<file path="src/rtl/debounce_teclado_pkg.sv">
// rtl/debounce_teclado_pkg.sv - shared types, widths and helpers for the keypad debouncer
package debounce_teclado_pkg;

  localparam int CNT_W    = 16;
  localparam int N_TECLAS = 10;

  typedef enum logic [1:0] {
    OCIOSO      = 2'd0,
    FILTRANDO   = 2'd1,
    PRESSIONADO = 2'd2,
    SOLTANDO    = 2'd3
  } estado_t;

  function automatic logic e_one_hot(input logic [N_TECLAS-1:0] v);
    return (v != '0) && ((v & (v - 1'b1)) == '0);
  endfunction

  function automatic logic [CNT_W-1:0] sat_inc(input logic [CNT_W-1:0] c);
    return (c == '1) ? c : c + CNT_W'(1);
  endfunction

endpackage

</file>
<file path="src/rtl/sincronizador_2ff.sv">
// rtl/sincronizador_2ff.sv - two-flop synchronizer for the raw keypad lines
module sincronizador_2ff #(
  parameter int W = 10
) (
  input  logic         clock,
  input  logic         reset_n,
  input  logic [W-1:0] d,
  output logic [W-1:0] q
);

  logic [W-1:0] s1_q;
  logic [W-1:0] s2_q;

  always_ff @(posedge clock or negedge reset_n) begin
    if (!reset_n) begin
      s1_q <= '0;
      s2_q <= '0;
    end else begin
      s1_q <= d;
      s2_q <= s1_q;
    end
  end

  assign q = s2_q;

endmodule

</file>
<file path="src/rtl/debounce_teclado.sv">
// rtl/debounce_teclado.sv - keypad debouncer/encoder; DEBOUNCE_TECLADO_REPETICAO_EN enables auto-repeat
module debounce_teclado
  import debounce_teclado_pkg::*;
#(
  parameter int DEBOUNCE_CICLOS  = 4,
  parameter int REPETICAO_CICLOS = 8
) (
  input  logic                clock,
  input  logic                reset_n,
  input  logic [N_TECLAS-1:0] teclas_raw,
  output logic [N_TECLAS-1:0] codificador,
  output logic                tecla_valida,
  output logic                erro_multitecla,
  output logic                ocupado
);

  if (DEBOUNCE_CICLOS < 2 || DEBOUNCE_CICLOS > 65535 ||
      REPETICAO_CICLOS < 2 || REPETICAO_CICLOS > 65535) begin : g_param_invalido
    $error("debounce_teclado: parameter out of range");
  end

  localparam logic [CNT_W-1:0] DEB_FIM = CNT_W'(DEBOUNCE_CICLOS - 1);
`ifdef DEBOUNCE_TECLADO_REPETICAO_EN
  localparam logic [CNT_W-1:0] REP_FIM = CNT_W'(REPETICAO_CICLOS - 1);
`endif

  logic [N_TECLAS-1:0] s2;
  estado_t             estado_q, estado_d;
  logic [N_TECLAS-1:0] amostra_q, amostra_d;
  logic [CNT_W-1:0]    cnt_q, cnt_d;
  logic [N_TECLAS-1:0] codificador_q, codificador_d;
  logic                tecla_valida_q, tecla_valida_d;
  logic                erro_q, erro_d;

  sincronizador_2ff #(.W(N_TECLAS)) u_sync (
    .clock   (clock),
    .reset_n (reset_n),
    .d       (teclas_raw),
    .q       (s2)
  );

  always_ff @(posedge clock or negedge reset_n) begin
    if (!reset_n) begin
      estado_q       <= OCIOSO;
      amostra_q      <= '0;
      cnt_q          <= '0;
      codificador_q  <= '0;
      tecla_valida_q <= 1'b0;
      erro_q         <= 1'b0;
    end else begin
      estado_q       <= estado_d;
      amostra_q      <= amostra_d;
      cnt_q          <= cnt_d;
      codificador_q  <= codificador_d;
      tecla_valida_q <= tecla_valida_d;
      erro_q         <= erro_d;
    end
  end

  always_comb begin
    estado_d       = estado_q;
    amostra_d      = amostra_q;
    cnt_d          = cnt_q;
    codificador_d  = '0;
    tecla_valida_d = 1'b0;
    erro_d         = 1'b0;
    unique case (estado_q)
      OCIOSO: begin
        if (s2 != '0) begin
          amostra_d = s2;
          cnt_d     = '0;
          estado_d  = FILTRANDO;
        end
      end
      FILTRANDO: begin
        if (s2 == '0) begin
          cnt_d    = '0;
          estado_d = OCIOSO;
        end else if (s2 != amostra_q) begin
          amostra_d = s2;
          cnt_d     = '0;
        end else if (cnt_q >= DEB_FIM) begin
          // Stable long enough: one accept decision, then wait for release.
          if (e_one_hot(amostra_q)) begin
            codificador_d  = amostra_q;
            tecla_valida_d = 1'b1;
          end else begin
            erro_d = 1'b1;
          end
          cnt_d    = '0;
          estado_d = PRESSIONADO;
        end else begin
          cnt_d = sat_inc(cnt_q);
        end
      end
      PRESSIONADO: begin
        if (s2 == '0) begin
          cnt_d    = '0;
          estado_d = SOLTANDO;
        end else begin
`ifdef DEBOUNCE_TECLADO_REPETICAO_EN
          if (s2 == amostra_q && e_one_hot(amostra_q)) begin
            if (cnt_q >= REP_FIM) begin
              codificador_d  = amostra_q;
              tecla_valida_d = 1'b1;
              cnt_d          = '0;
            end else begin
              cnt_d = sat_inc(cnt_q);
            end
          end else begin
            cnt_d = '0;
          end
`endif
        end
      end
      SOLTANDO: begin
        // A bounce during release goes back to held without a new key.
        if (s2 != '0) begin
          cnt_d    = '0;
          estado_d = PRESSIONADO;
        end else if (cnt_q >= DEB_FIM) begin
          cnt_d    = '0;
          estado_d = OCIOSO;
        end else begin
          cnt_d = sat_inc(cnt_q);
        end
      end
      default: estado_d = OCIOSO;
    endcase
  end

  assign codificador     = codificador_q;
  assign tecla_valida    = tecla_valida_q;
  assign erro_multitecla = erro_q;
  assign ocupado         = (estado_q != OCIOSO);

endmodule

</file>
<file path="config.mk">
export PLATFORM = ihp-sg13g2
export DESIGN_NAME = debounce_teclado
export DESIGN_NICKNAME = d
export VERILOG_FILES = /design/src/rtl/debounce_teclado_pkg.sv /design/src/rtl/sincronizador_2ff.sv /design/src/rtl/debounce_teclado.sv
export SDC_FILE = /design/constraint.sdc
export NUM_CORES = 1
export LEC_CHECK = 0
export ABC_AREA = 1
export BUFFER_PORTS_ARGS = -buffer_cell sg13g2_buf_2
export CAP_MARGIN = 20
export CORE_UTILIZATION = 58
export CTS_CLUSTER_DIAMETER = 200
export CTS_CLUSTER_SIZE = 6
export DETAILED_ROUTE_END_ITERATION = 12
export PLACE_DENSITY = 0.82
export SYNTH_ARGS = -nofsm -noshare
export SYNTH_HDL_FRONTEND = slang
export SYNTH_SLANG_ARGS = --single-unit
export TNS_END_PERCENT = 30
</file>
<file path="constraint.sdc">
create_clock -name clock -period 1.7 [get_ports clock]
set_input_delay 0.17 -clock clock [delete_from_list [all_inputs] [get_ports clock]]
set_output_delay 0.17 -clock clock [all_outputs]
set_load 0.02 [all_outputs]
</file>
==> metrics, run 1 <==
outcome finished, final reports clean; worst-path fanout max 7; row cnt 20; fmax 0.712 GHz; CTS resizes 0; Avg Cell Area, Syn 18.7 µm²; Final #Nets 243; max-cap viol count 0; non-filler instance count after layout 231; CP required 1.80 ns; CP startpoint kind register; max incr delay on CP 0.25 ns; Final period util 0.826; commonest cells in the netlist 48 x nand2_1, 46 x dfrbpq_1, 20 x nor2_1; initial antenna violation count 0; Initial Util 0.602; Antenna diodes 0; synthesis-stage register bit count 46; dpl ws 0.294 ns; Setup crit end kind register; Routed wire per std cell 20.0 µm; Ports 25; Die Ht 113 µm; total power 1.97 mW; Vias/cell 5.44; Mapped Cells 188; critical path class register to register; CTS Sinks 46; synth warn 1; worst slew pin tran 0.276 ns; top cells by area, synth dfrbpq_1 64%, nand2_1 9.9%, nand3_1 4.4%, nor3_2 4.2%, nor2_1 4.1%; Pwr Density 502 mW/mm²; Die ar. 0.0127 mm²; Final Slew Violations 0; setup_tns 0 ns; antenna-violating nets left 0; Finished Cell Area 0.00392 mm²; Yosys top cell area share 0.641; CTS tree done; synth unique cells 22; layout cell share with drive strength beyond 1 0.221; Main synth FF type dfrbpq_1; slowest CP cell nand3_1; clock root cell buf_4; pin count of the biggest net entering global routing 9; fin util 0.672; Clock Latency Late Sink 0.23 ns; Placement Cell Area 0.00377 mm²; Synth-to-Final Area Change 11.7%; CTS max path bufs 2; vias in the first global route 1256; post-synthesis sequential area ratio 0.641; worst-path cell chain nor2_2, nand2_2, nor2b_2, nand2_2, nor2b_2, nor2_1, nor2_1, nand3_1, buf_1, nor3_2; Starting DRT DRC Count 75; Num CTS Buffers 9; max-fanout violation count 0; CTS HTree Levels 3; Hold Crit Class input port to register; unrepaired setup endpoints after global routing false; global-route wire length before repair 7670 µm; final hold violations 0; final setup vio count 0; CORE AREA 0.00584 mm²; total track usage 0.0561; setup ws final 0.296 ns; first-pass detailed-route iteration total 4; Critical Path AT 1.50 ns; most frequent cell after synthesis nand2_1; Worst-path clk slew 0.04 ns; Detail Placement HPWL 3640 µm; setup skew after layout 0.00337 ns; placed insts 219; vias 1257; grt ovf 0; Placer Congestion 0.474; Static Leak 139 nW; # port buffers 24; Synth Cell Area 0.00351 mm²; area leader, netlist dfrbpq_1; final wirelength 4620 µm; n_taps 0; Post-Syn Nets 200; Die Wd 113 µm; Residual DRC 0; Max IR drop VDD 5210 µV; Final min period 1.40 ns; Slew HR 0.890; Hold Slack 0.0272 ns
-- what timing repair did --
item | in CTS | in global routing
setup buffers | 0 | 0
endpoints found under the hold margin | 0 | 1
hold buffers | 0 | 1
-- registers in the layout, summed over array words and instances, names as in the netlist --
| name | cells |
|---|---|
| cnt_q | 2 |
| u_sync.q | 10 |
| u_sync.s1_q | 10 |
| erro_multitecla | 1 |
| codificador | 10 |
| estado_q | 2 |
| amostra_q | 10 |
| tecla_valida | 1 |
-- cells in the final DEF, fill, tap and decap left out, types with 2 or more instances in the layout --
master     n
nor3_2     9
inv_1     16
nand3_1   17
nand2_2    3
buf_2     24
nor2_1    20
nor2b_2    2
nand2_1   48
nor2b_1    4
xor2_1     2
nor2_2     2
buf_4      9
o21ai_1    2
buf_1     11
nor3_1     2
dfrbpq_1  46
xnor2_1    8
-- power breakdown --
group,switching [mW],internal (mW),total (mW)
logic,0.0375,0.0316,0.0691
clock network,0.218,0.198,0.416
registers,0.0185,1.47,1.49
total,0.274,1.70,1.97
-- critical path: cells and delay by family (launching register included) --
kind	cells	cell delay (ns)
simple gates	9	0.81
flops	1	0.23
buf+inv	1	0.22
-- cell families (layout without fill, tap and decap cells) --
family	count (synthesis)	after routing	synth area share
compound gates	2	2	0.00516
buf+inv	20	63	0.0398
xor+xnor	10	10	0.0413
simple gates	110	110	0.273
flops	46	46	0.641
-- path summary, 6_finish.rpt --
path                                          start                       end  slack [ns]  cells after the start
setup reg to reg           amostra_q[0]$_DFFE_PN0P_  codificador[5]$_DFF_PN0_        0.30                     10
hold / removal                        teclas_raw[4]  u_sync.s1_q[4]$_DFF_PN0_        0.03                      1
min in group asynchronous                   reset_n  amostra_q[7]$_DFFE_PN0P_        0.16                      1
setup / recovery           amostra_q[0]$_DFFE_PN0P_  codificador[5]$_DFF_PN0_        0.30                     10
hold reg to reg            u_sync.s1_q[6]$_DFF_PN0_     u_sync.q[6]$_DFF_PN0_        0.20                      0
max in group asynchronous                   reset_n  codificador[4]$_DFF_PN0_        1.11                      3
-- final cells by class --
cell class / count / area [µm²]
Inverter: 16 / 94.3
Clock inverter: 2 / 10.9
Clock buffer: 9 / 131
Timing Repair Buffer: 36 / 314
Fill cell: 286 / 1920
Multi-Input combinational cell: 122 / 1120
Sequential cell: 46 / 2250
-- routing by layer --
metal,vias to the layer above,GRT usage,routed length (µm)
Metal2,527,0.155,2680
Metal3,12,0.0786,1900
Metal1,718,-,-
Metal4,0,0,41
Metal5,-,0,0
Note: power is estimated with default switching activity, not from simulation.
==> run 2, diff against run 1 <==
--- a/config.mk
+++ b/config.mk
@@ -5,14 +5,14 @@
 export SDC_FILE = /design/constraint.sdc
 export NUM_CORES = 1
 export LEC_CHECK = 0
-export ABC_AREA = 1
+export ABC_AREA = 0
 export BUFFER_PORTS_ARGS = -buffer_cell sg13g2_buf_2
 export CAP_MARGIN = 20
-export CORE_UTILIZATION = 58
+export CORE_UTILIZATION = 54
 export CTS_CLUSTER_DIAMETER = 200
 export CTS_CLUSTER_SIZE = 6
 export DETAILED_ROUTE_END_ITERATION = 12
-export PLACE_DENSITY = 0.82
+export PLACE_DENSITY = 0.77
 export SYNTH_ARGS = -nofsm -noshare
 export SYNTH_HDL_FRONTEND = slang
 export SYNTH_SLANG_ARGS = --single-unit
==> constraint.sdc (replaced) <==
create_clock -name clock -period 1.4 [get_ports clock]
set_input_delay 0.14 -clock clock [delete_from_list [all_inputs] [get_ports clock]]
set_output_delay 0.14 -clock clock [all_outputs]
set_load 0.02 [all_outputs]
==> run 2 against run 1 <==
Critical path type unchanged. Non-clock buffer count up 33. Die area grew 3.8%. Area after synthesis shrank 1.8%. Final cell count down 0.87%. Clock power increased by 20%. Sequential share of layout area shrank 3.4 points.
==> metrics, run 2 <==
synth warn 1; Mapped Cells 155; Final Slew Violations 0; Antenna diodes 0; synth unique cells 25; Hold Crit Class input port to asynchronous set/reset pin; area of the multi-input gates 0.00106 mm²; final setup vio count 0; Detail Placement HPWL 3800 µm; Max IR drop VDD 3650 µV; Vias/cell 5.97; layout cell share with drive strength beyond 1 0.210; CTS HTree Levels 3; antenna-violating nets left 0; Ports 25; Post-Syn Nets 167; # port buffers 24; Avg Cell Area, Syn 22.3 µm²; commonest cells in the netlist 46 x dfrbpq_1, 13 x and3_1, 12 x inv_1; Placer Congestion 0.492; Synth-to-Final Area Change 21.4%; Initial Util 0.573; Worst-path clk slew 0.04 ns; fillers 267; Metal4 wire length 168 µm; Setup crit end kind register; clock root cell buf_4; Final min period 1.36 ns; pin count of the biggest net entering global routing 9; most frequent cells in the layout 40 x dfrbpq_1, 31 x buf_1, 27 x buf_2; max-cap viol count 0; max-fanout violation count 0; grt ovf 0; setup skew after layout 0.00323 ns; Yosys top cell area share 0.653; Final #Nets 241; CTS max path bufs 2; Residual DRC 0; unrepaired setup endpoints after global routing true; Routed wire per std cell 22.5 µm; most common cell after layout, fill and taps aside dfrbpq_1; total power 2.42 mW; CP startpoint kind register; CTS tree done; CORE AREA 0.00602 mm²; Clock Latency Late Sink 0.23 ns; final hold violations 0; clock network power share 0.207; worst-path fanout max 6; Starting DRT DRC Count 96; total track usage 0.0584; first-pass detailed-route iteration total 4; vias 1367; Final period util 0.968; initial antenna violation count 0; n_taps 0; Static Leak 142 nW; Num CTS Buffers 9; critical path class register to register; Die Ht 115 µm; Reg2Reg Depth 6; post-synthesis sequential area ratio 0.653; CTS Sinks 46; CP required 1.51 ns; Pwr Density 577 mW/mm²; vias in the first global route 1370; Synth Cell Area 0.00345 mm²; Die Wd 115 µm; sw power 0.333 mW; WL Metal3 2070 µm; switch share 0.138; CP startpoint amostra_q[0]$_DFFE_PN0P_; dpl ws -0.0272 ns; fin util 0.696; Main synth FF type dfrbpq_1; top cells by area, synth dfrbpq_1 65%, and3_1 4.8%, xnor2_1 4.2%, nor4_1 2.8%, mux2_1 2.6%; worst slew pin tran 0.244 ns; row cnt 20; area leader, netlist dfrbpq_1; DRT Metal2 WL 2920 µm; synthesis-stage register bit count 46; Comb pwr share 0.044; Sequential Power Share 0.749; most frequent cell after synthesis dfrbpq_1; global-route wire length before repair 8320 µm; outcome finished, final reports clean; Int Pwr 2.08 mW; Slew HR 0.903; FF/Latch Area 0.00226 mm²; setup ws final 0.0448 ns; FF-to-FF Start amostra_q[0]$_DFFE_PN0P_; fmax 0.738 GHz; Die ar. 0.0132 mm²; final wirelength 5160 µm; Critical Path AT 1.46 ns
-- run 2: worst paths after layout --
check	end	slack, ns
worst max-delay path	codificador[5]$_DFF_PN0_	0.04
worst min-delay path	u_sync.s1_q[3]$_DFF_PN0_	0.14
min in group clock	u_sync.q[7]$_DFF_PN0_	0.19
max in group asynchronous	codificador[6]$_DFF_PN0_	0.83
worst max register to register	codificador[5]$_DFF_PN0_	0.04
worst min register to register	u_sync.q[7]$_DFF_PN0_	0.19
-- run 2: power groups by stage --
stage               clock, mW  sequential, mW  combinational [mW]
global route            0.564            1.81               0.119
detailed placement          0            1.83              0.0793
global placement            0            1.82              0.0764
finish                  0.500            1.81               0.107
floorplan                   0            1.82              0.0417
CTS                     0.518            1.81              0.0991
-- run 2: per-layer routing --
metal | share of wire | track usage
Metal5 | 0 | 0
Metal2 | 0.57 | 0.158
Metal4 | 0.033 | 0.00366
Metal3 | 0.40 | 0.0818
-- run 2: cells by family (layout without fill, tap and decap cells) --
group | after synthesis | after routing | share of synthesized area
simple gates | 59 | 59 | 0.181
flops | 46 | 46 | 0.653
buf+inv | 18 | 92 | 0.0420
compound gates | 17 | 17 | 0.0557
xor+xnor | 10 | 10 | 0.0420
mux | 5 | 5 | 0.0263
-- run 2: final cells by class --
cell class / instances / area share
inverter: 12 / 0.0156
clock buffer: 9 / 0.0312
multi-input combinational: 91 / 0.254
clock inverter: 2 / 0.00260
timing repair buffer: 69 / 0.157
sequential: 46 / 0.540
-- run 2: critical path, cell delays in order (launching register included) --
cell and delay (ns):
dfrbpq_2 0.21, or4_1 0.28, nor4_1 0.17, nor4_1 0.10
a221oi_1 0.18, buf_2 0.17, and3_1 0.13
-- run 2: per-stage QoR --
| step | hold WS, ns | instances | area (µm²) | TNS, ns |
|---|---|---|---|---|
| 5_1_grt | 0.132 | 229 | 4190 | -0.446 |
| 6_report | 0.141 | 229 | 4190 | 0 |
| 4_1_cts | 0.138 | 219 | 4100 | 0 |
| 3_5_place_dp | 0.185 | 193 | 3750 | -0.146 |
| 2_1_floorplan | 0.172 | 155 | 3450 | 0 |
| 3_3_place_gp | 0.184 | 193 | 3750 | -0.00488 |
-- run 2: repair_timing --
action                                  in CTS  in global routing
cloned                                       0                  0
hold endpoints to repair                    10                  0
gates resized for setup                      2                  9
pin swaps                                    4                 10
endpoints found under the setup margin      10                 23
setup buffers                                5                 10
hold buffers                                10                  0
==> run 3, diff against run 2 <==
--- a/config.mk
+++ b/config.mk
@@ -8,6 +8,7 @@
 export ABC_AREA = 0
 export BUFFER_PORTS_ARGS = -buffer_cell sg13g2_buf_2
 export CAP_MARGIN = 20
+export CORE_ASPECT_RATIO = 1.5
 export CORE_UTILIZATION = 54
 export CTS_CLUSTER_DIAMETER = 200
 export CTS_CLUSTER_SIZE = 6
==> run 3 against run 2 <==
Flip-flop and latch count unchanged. Total power rose by 0.21%. Clock-buffer cell count unchanged. Die area up 0.88%. Via count fell by 2.0%. Hold slack got worse by 0.019 ns. Global-route usage up 0.33 points. Combinational power barely moved. Critical path type unchanged. Critical endpoint is now erro_multitecla$_DFF_PN0_.
==> metrics, run 3 (synthesis gave the netlist of run 2 again) <==
outcome finished, final reports clean; Static Leak 152 nW; max-fanout violation count 0; Comb pwr share 0.044; critical path class register to register; Sequential Power Share 0.746; CP startpoint kind register; Worst-path clk slew 0.04 ns; Final period util 0.940; Die ar. 0.0133 mm²; Starting DRT DRC Count 99; worst-path fanout max 8; crit path buf inv count 3; total power 2.42 mW; Slew HR 0.905; CTS HTree Levels 3; fmax 0.760 GHz; CTS max path bufs 2; Final #Nets 232; Pwr Density 584 mW/mm²; non-filler instance count after layout 220; Synth-to-Final Area Change 20.2%; Final Slew Violations 0; CTS tree done; Critical Path AT 1.43 ns; CP startpoint amostra_q[0]$_DFFE_PN0P_; Die Wd 100 µm; final setup vio count 0; vias 1340; vias in the first global route 1308; max-cap viol count 0; Die Ht 133 µm; most frequent cells in the layout 41 x dfrbpq_1, 27 x buf_2, 20 x buf_1; first-pass detailed-route iteration total 4; layout cell share with drive strength beyond 1 0.214; n_taps 0; grt ovf 0; CORE AREA 0.00612 mm²; antenna-violating nets left 0; pin count of the biggest net entering global routing 9; Clock Latency Late Sink 0.23 ns; Initial Util 0.564; Max IR drop VDD 7420 µV; final wirelength 5420 µm; worst-path cell chain or4_1, buf_1, nor4_1, nor4_1, a221oi_1, buf_2, buf_1, nor4_1; final hold violations 0; Detail Placement HPWL 4020 µm; total track usage 0.0617; CTS Sinks 46; clock root cell buf_4; Final min period 1.32 ns; placed insts 196; initial antenna violation count 0; worst slew pin tran 0.239 ns; Residual DRC 0; Hold Crit Class input port to asynchronous set/reset pin; critical path's most frequent cell nor4_1; Int Pwr 2.08 mW; # port buffers 24; Vias/cell 6.09; switch share 0.141; clock network power share 0.210; Ports 25; Placer Congestion 0.483; slowest CP cell or4_1; sw power 0.340 mW; max incr delay on CP 0.27 ns; Setup crit end kind register; Num CTS Buffers 9; row cnt 25; Routed wire per std cell 24.6 µm; Antenna diodes 0; most common cell after layout, fill and taps aside dfrbpq_1; CP required 1.51 ns; Crit path max-delay family simple AND/OR/NAND/NOR gates; FF-to-FF Start amostra_q[0]$_DFFE_PN0P_; setup skew after layout 0.00391 ns; global-route wire length before repair 8550 µm
run 3: power by group through the flow:
| stage | combinational (mW) | clock, mW | sequential (mW) |
|---|---|---|---|
| global placement | 0.0837 | 0 | 1.82 |
| floorplan | 0.0417 | 0 | 1.82 |
| detailed placement | 0.0869 | 0 | 1.82 |
| finish | 0.107 | 0.508 | 1.81 |
| global route | 0.119 | 0.572 | 1.81 |
| CTS | 0.104 | 0.518 | 1.80 |
run 3: final cells by class:
type	count	area, µm²
timing repair buffer	60	615
inverter	12	65.3
fill	270	1970
sequential	46	2260
multi-input combinational	91	1070
clock inverter	2	10.9
clock buffer	9	131
run 3: metal layers:
layer / track usage / routed length, µm / vias up
Metal1: - / - / 718
Metal2: 0.172 / 3110 / 576
Metal3: 0.0783 / 1920 / 46
Metal4: 0.00674 / 389 / 0
Metal5: 0 / 0 / -
run 3: worst paths after layout:
check | to | slack (ns) | cells past startpoint
max reg2reg | erro_multitecla$_DFF_PN0_ | 0.08 | 8
min | u_sync.s1_q[1]$_DFF_PN0_ | 0.12 | 1
max in group asynchronous | u_sync.q[2]$_DFF_PN0_ | 0.77 | 3
min reg2reg | u_sync.q[4]$_DFF_PN0_ | 0.20 | 0
max | erro_multitecla$_DFF_PN0_ | 0.08 | 8
min in group clock | u_sync.q[4]$_DFF_PN0_ | 0.20 | 0
run 3: through the flow:
step	area (µm²)	util	setup slack (ns)	hold slack (ns)	setup TNS, ns
3_3_place_gp	3800	0.620	0.0555	0.184	0
4_1_cts	4100	0.670	0.000642	0.119	0
6_report	4150	0.678	0.0837	0.123	0
5_1_grt	4150	0.678	-0.0150	0.111	-0.0534
3_5_place_dp	3800	0.620	0.0132	0.184	0
2_1_floorplan	3450	-	0.138	0.172	0
run 3: repair_timing:
item,4_1_cts,5_1_grt
gates resized for setup,0,7
setup buffers,0,3
hold endpoints to repair,10,0
hold buffers,10,0
setup endpoints to repair,0,15
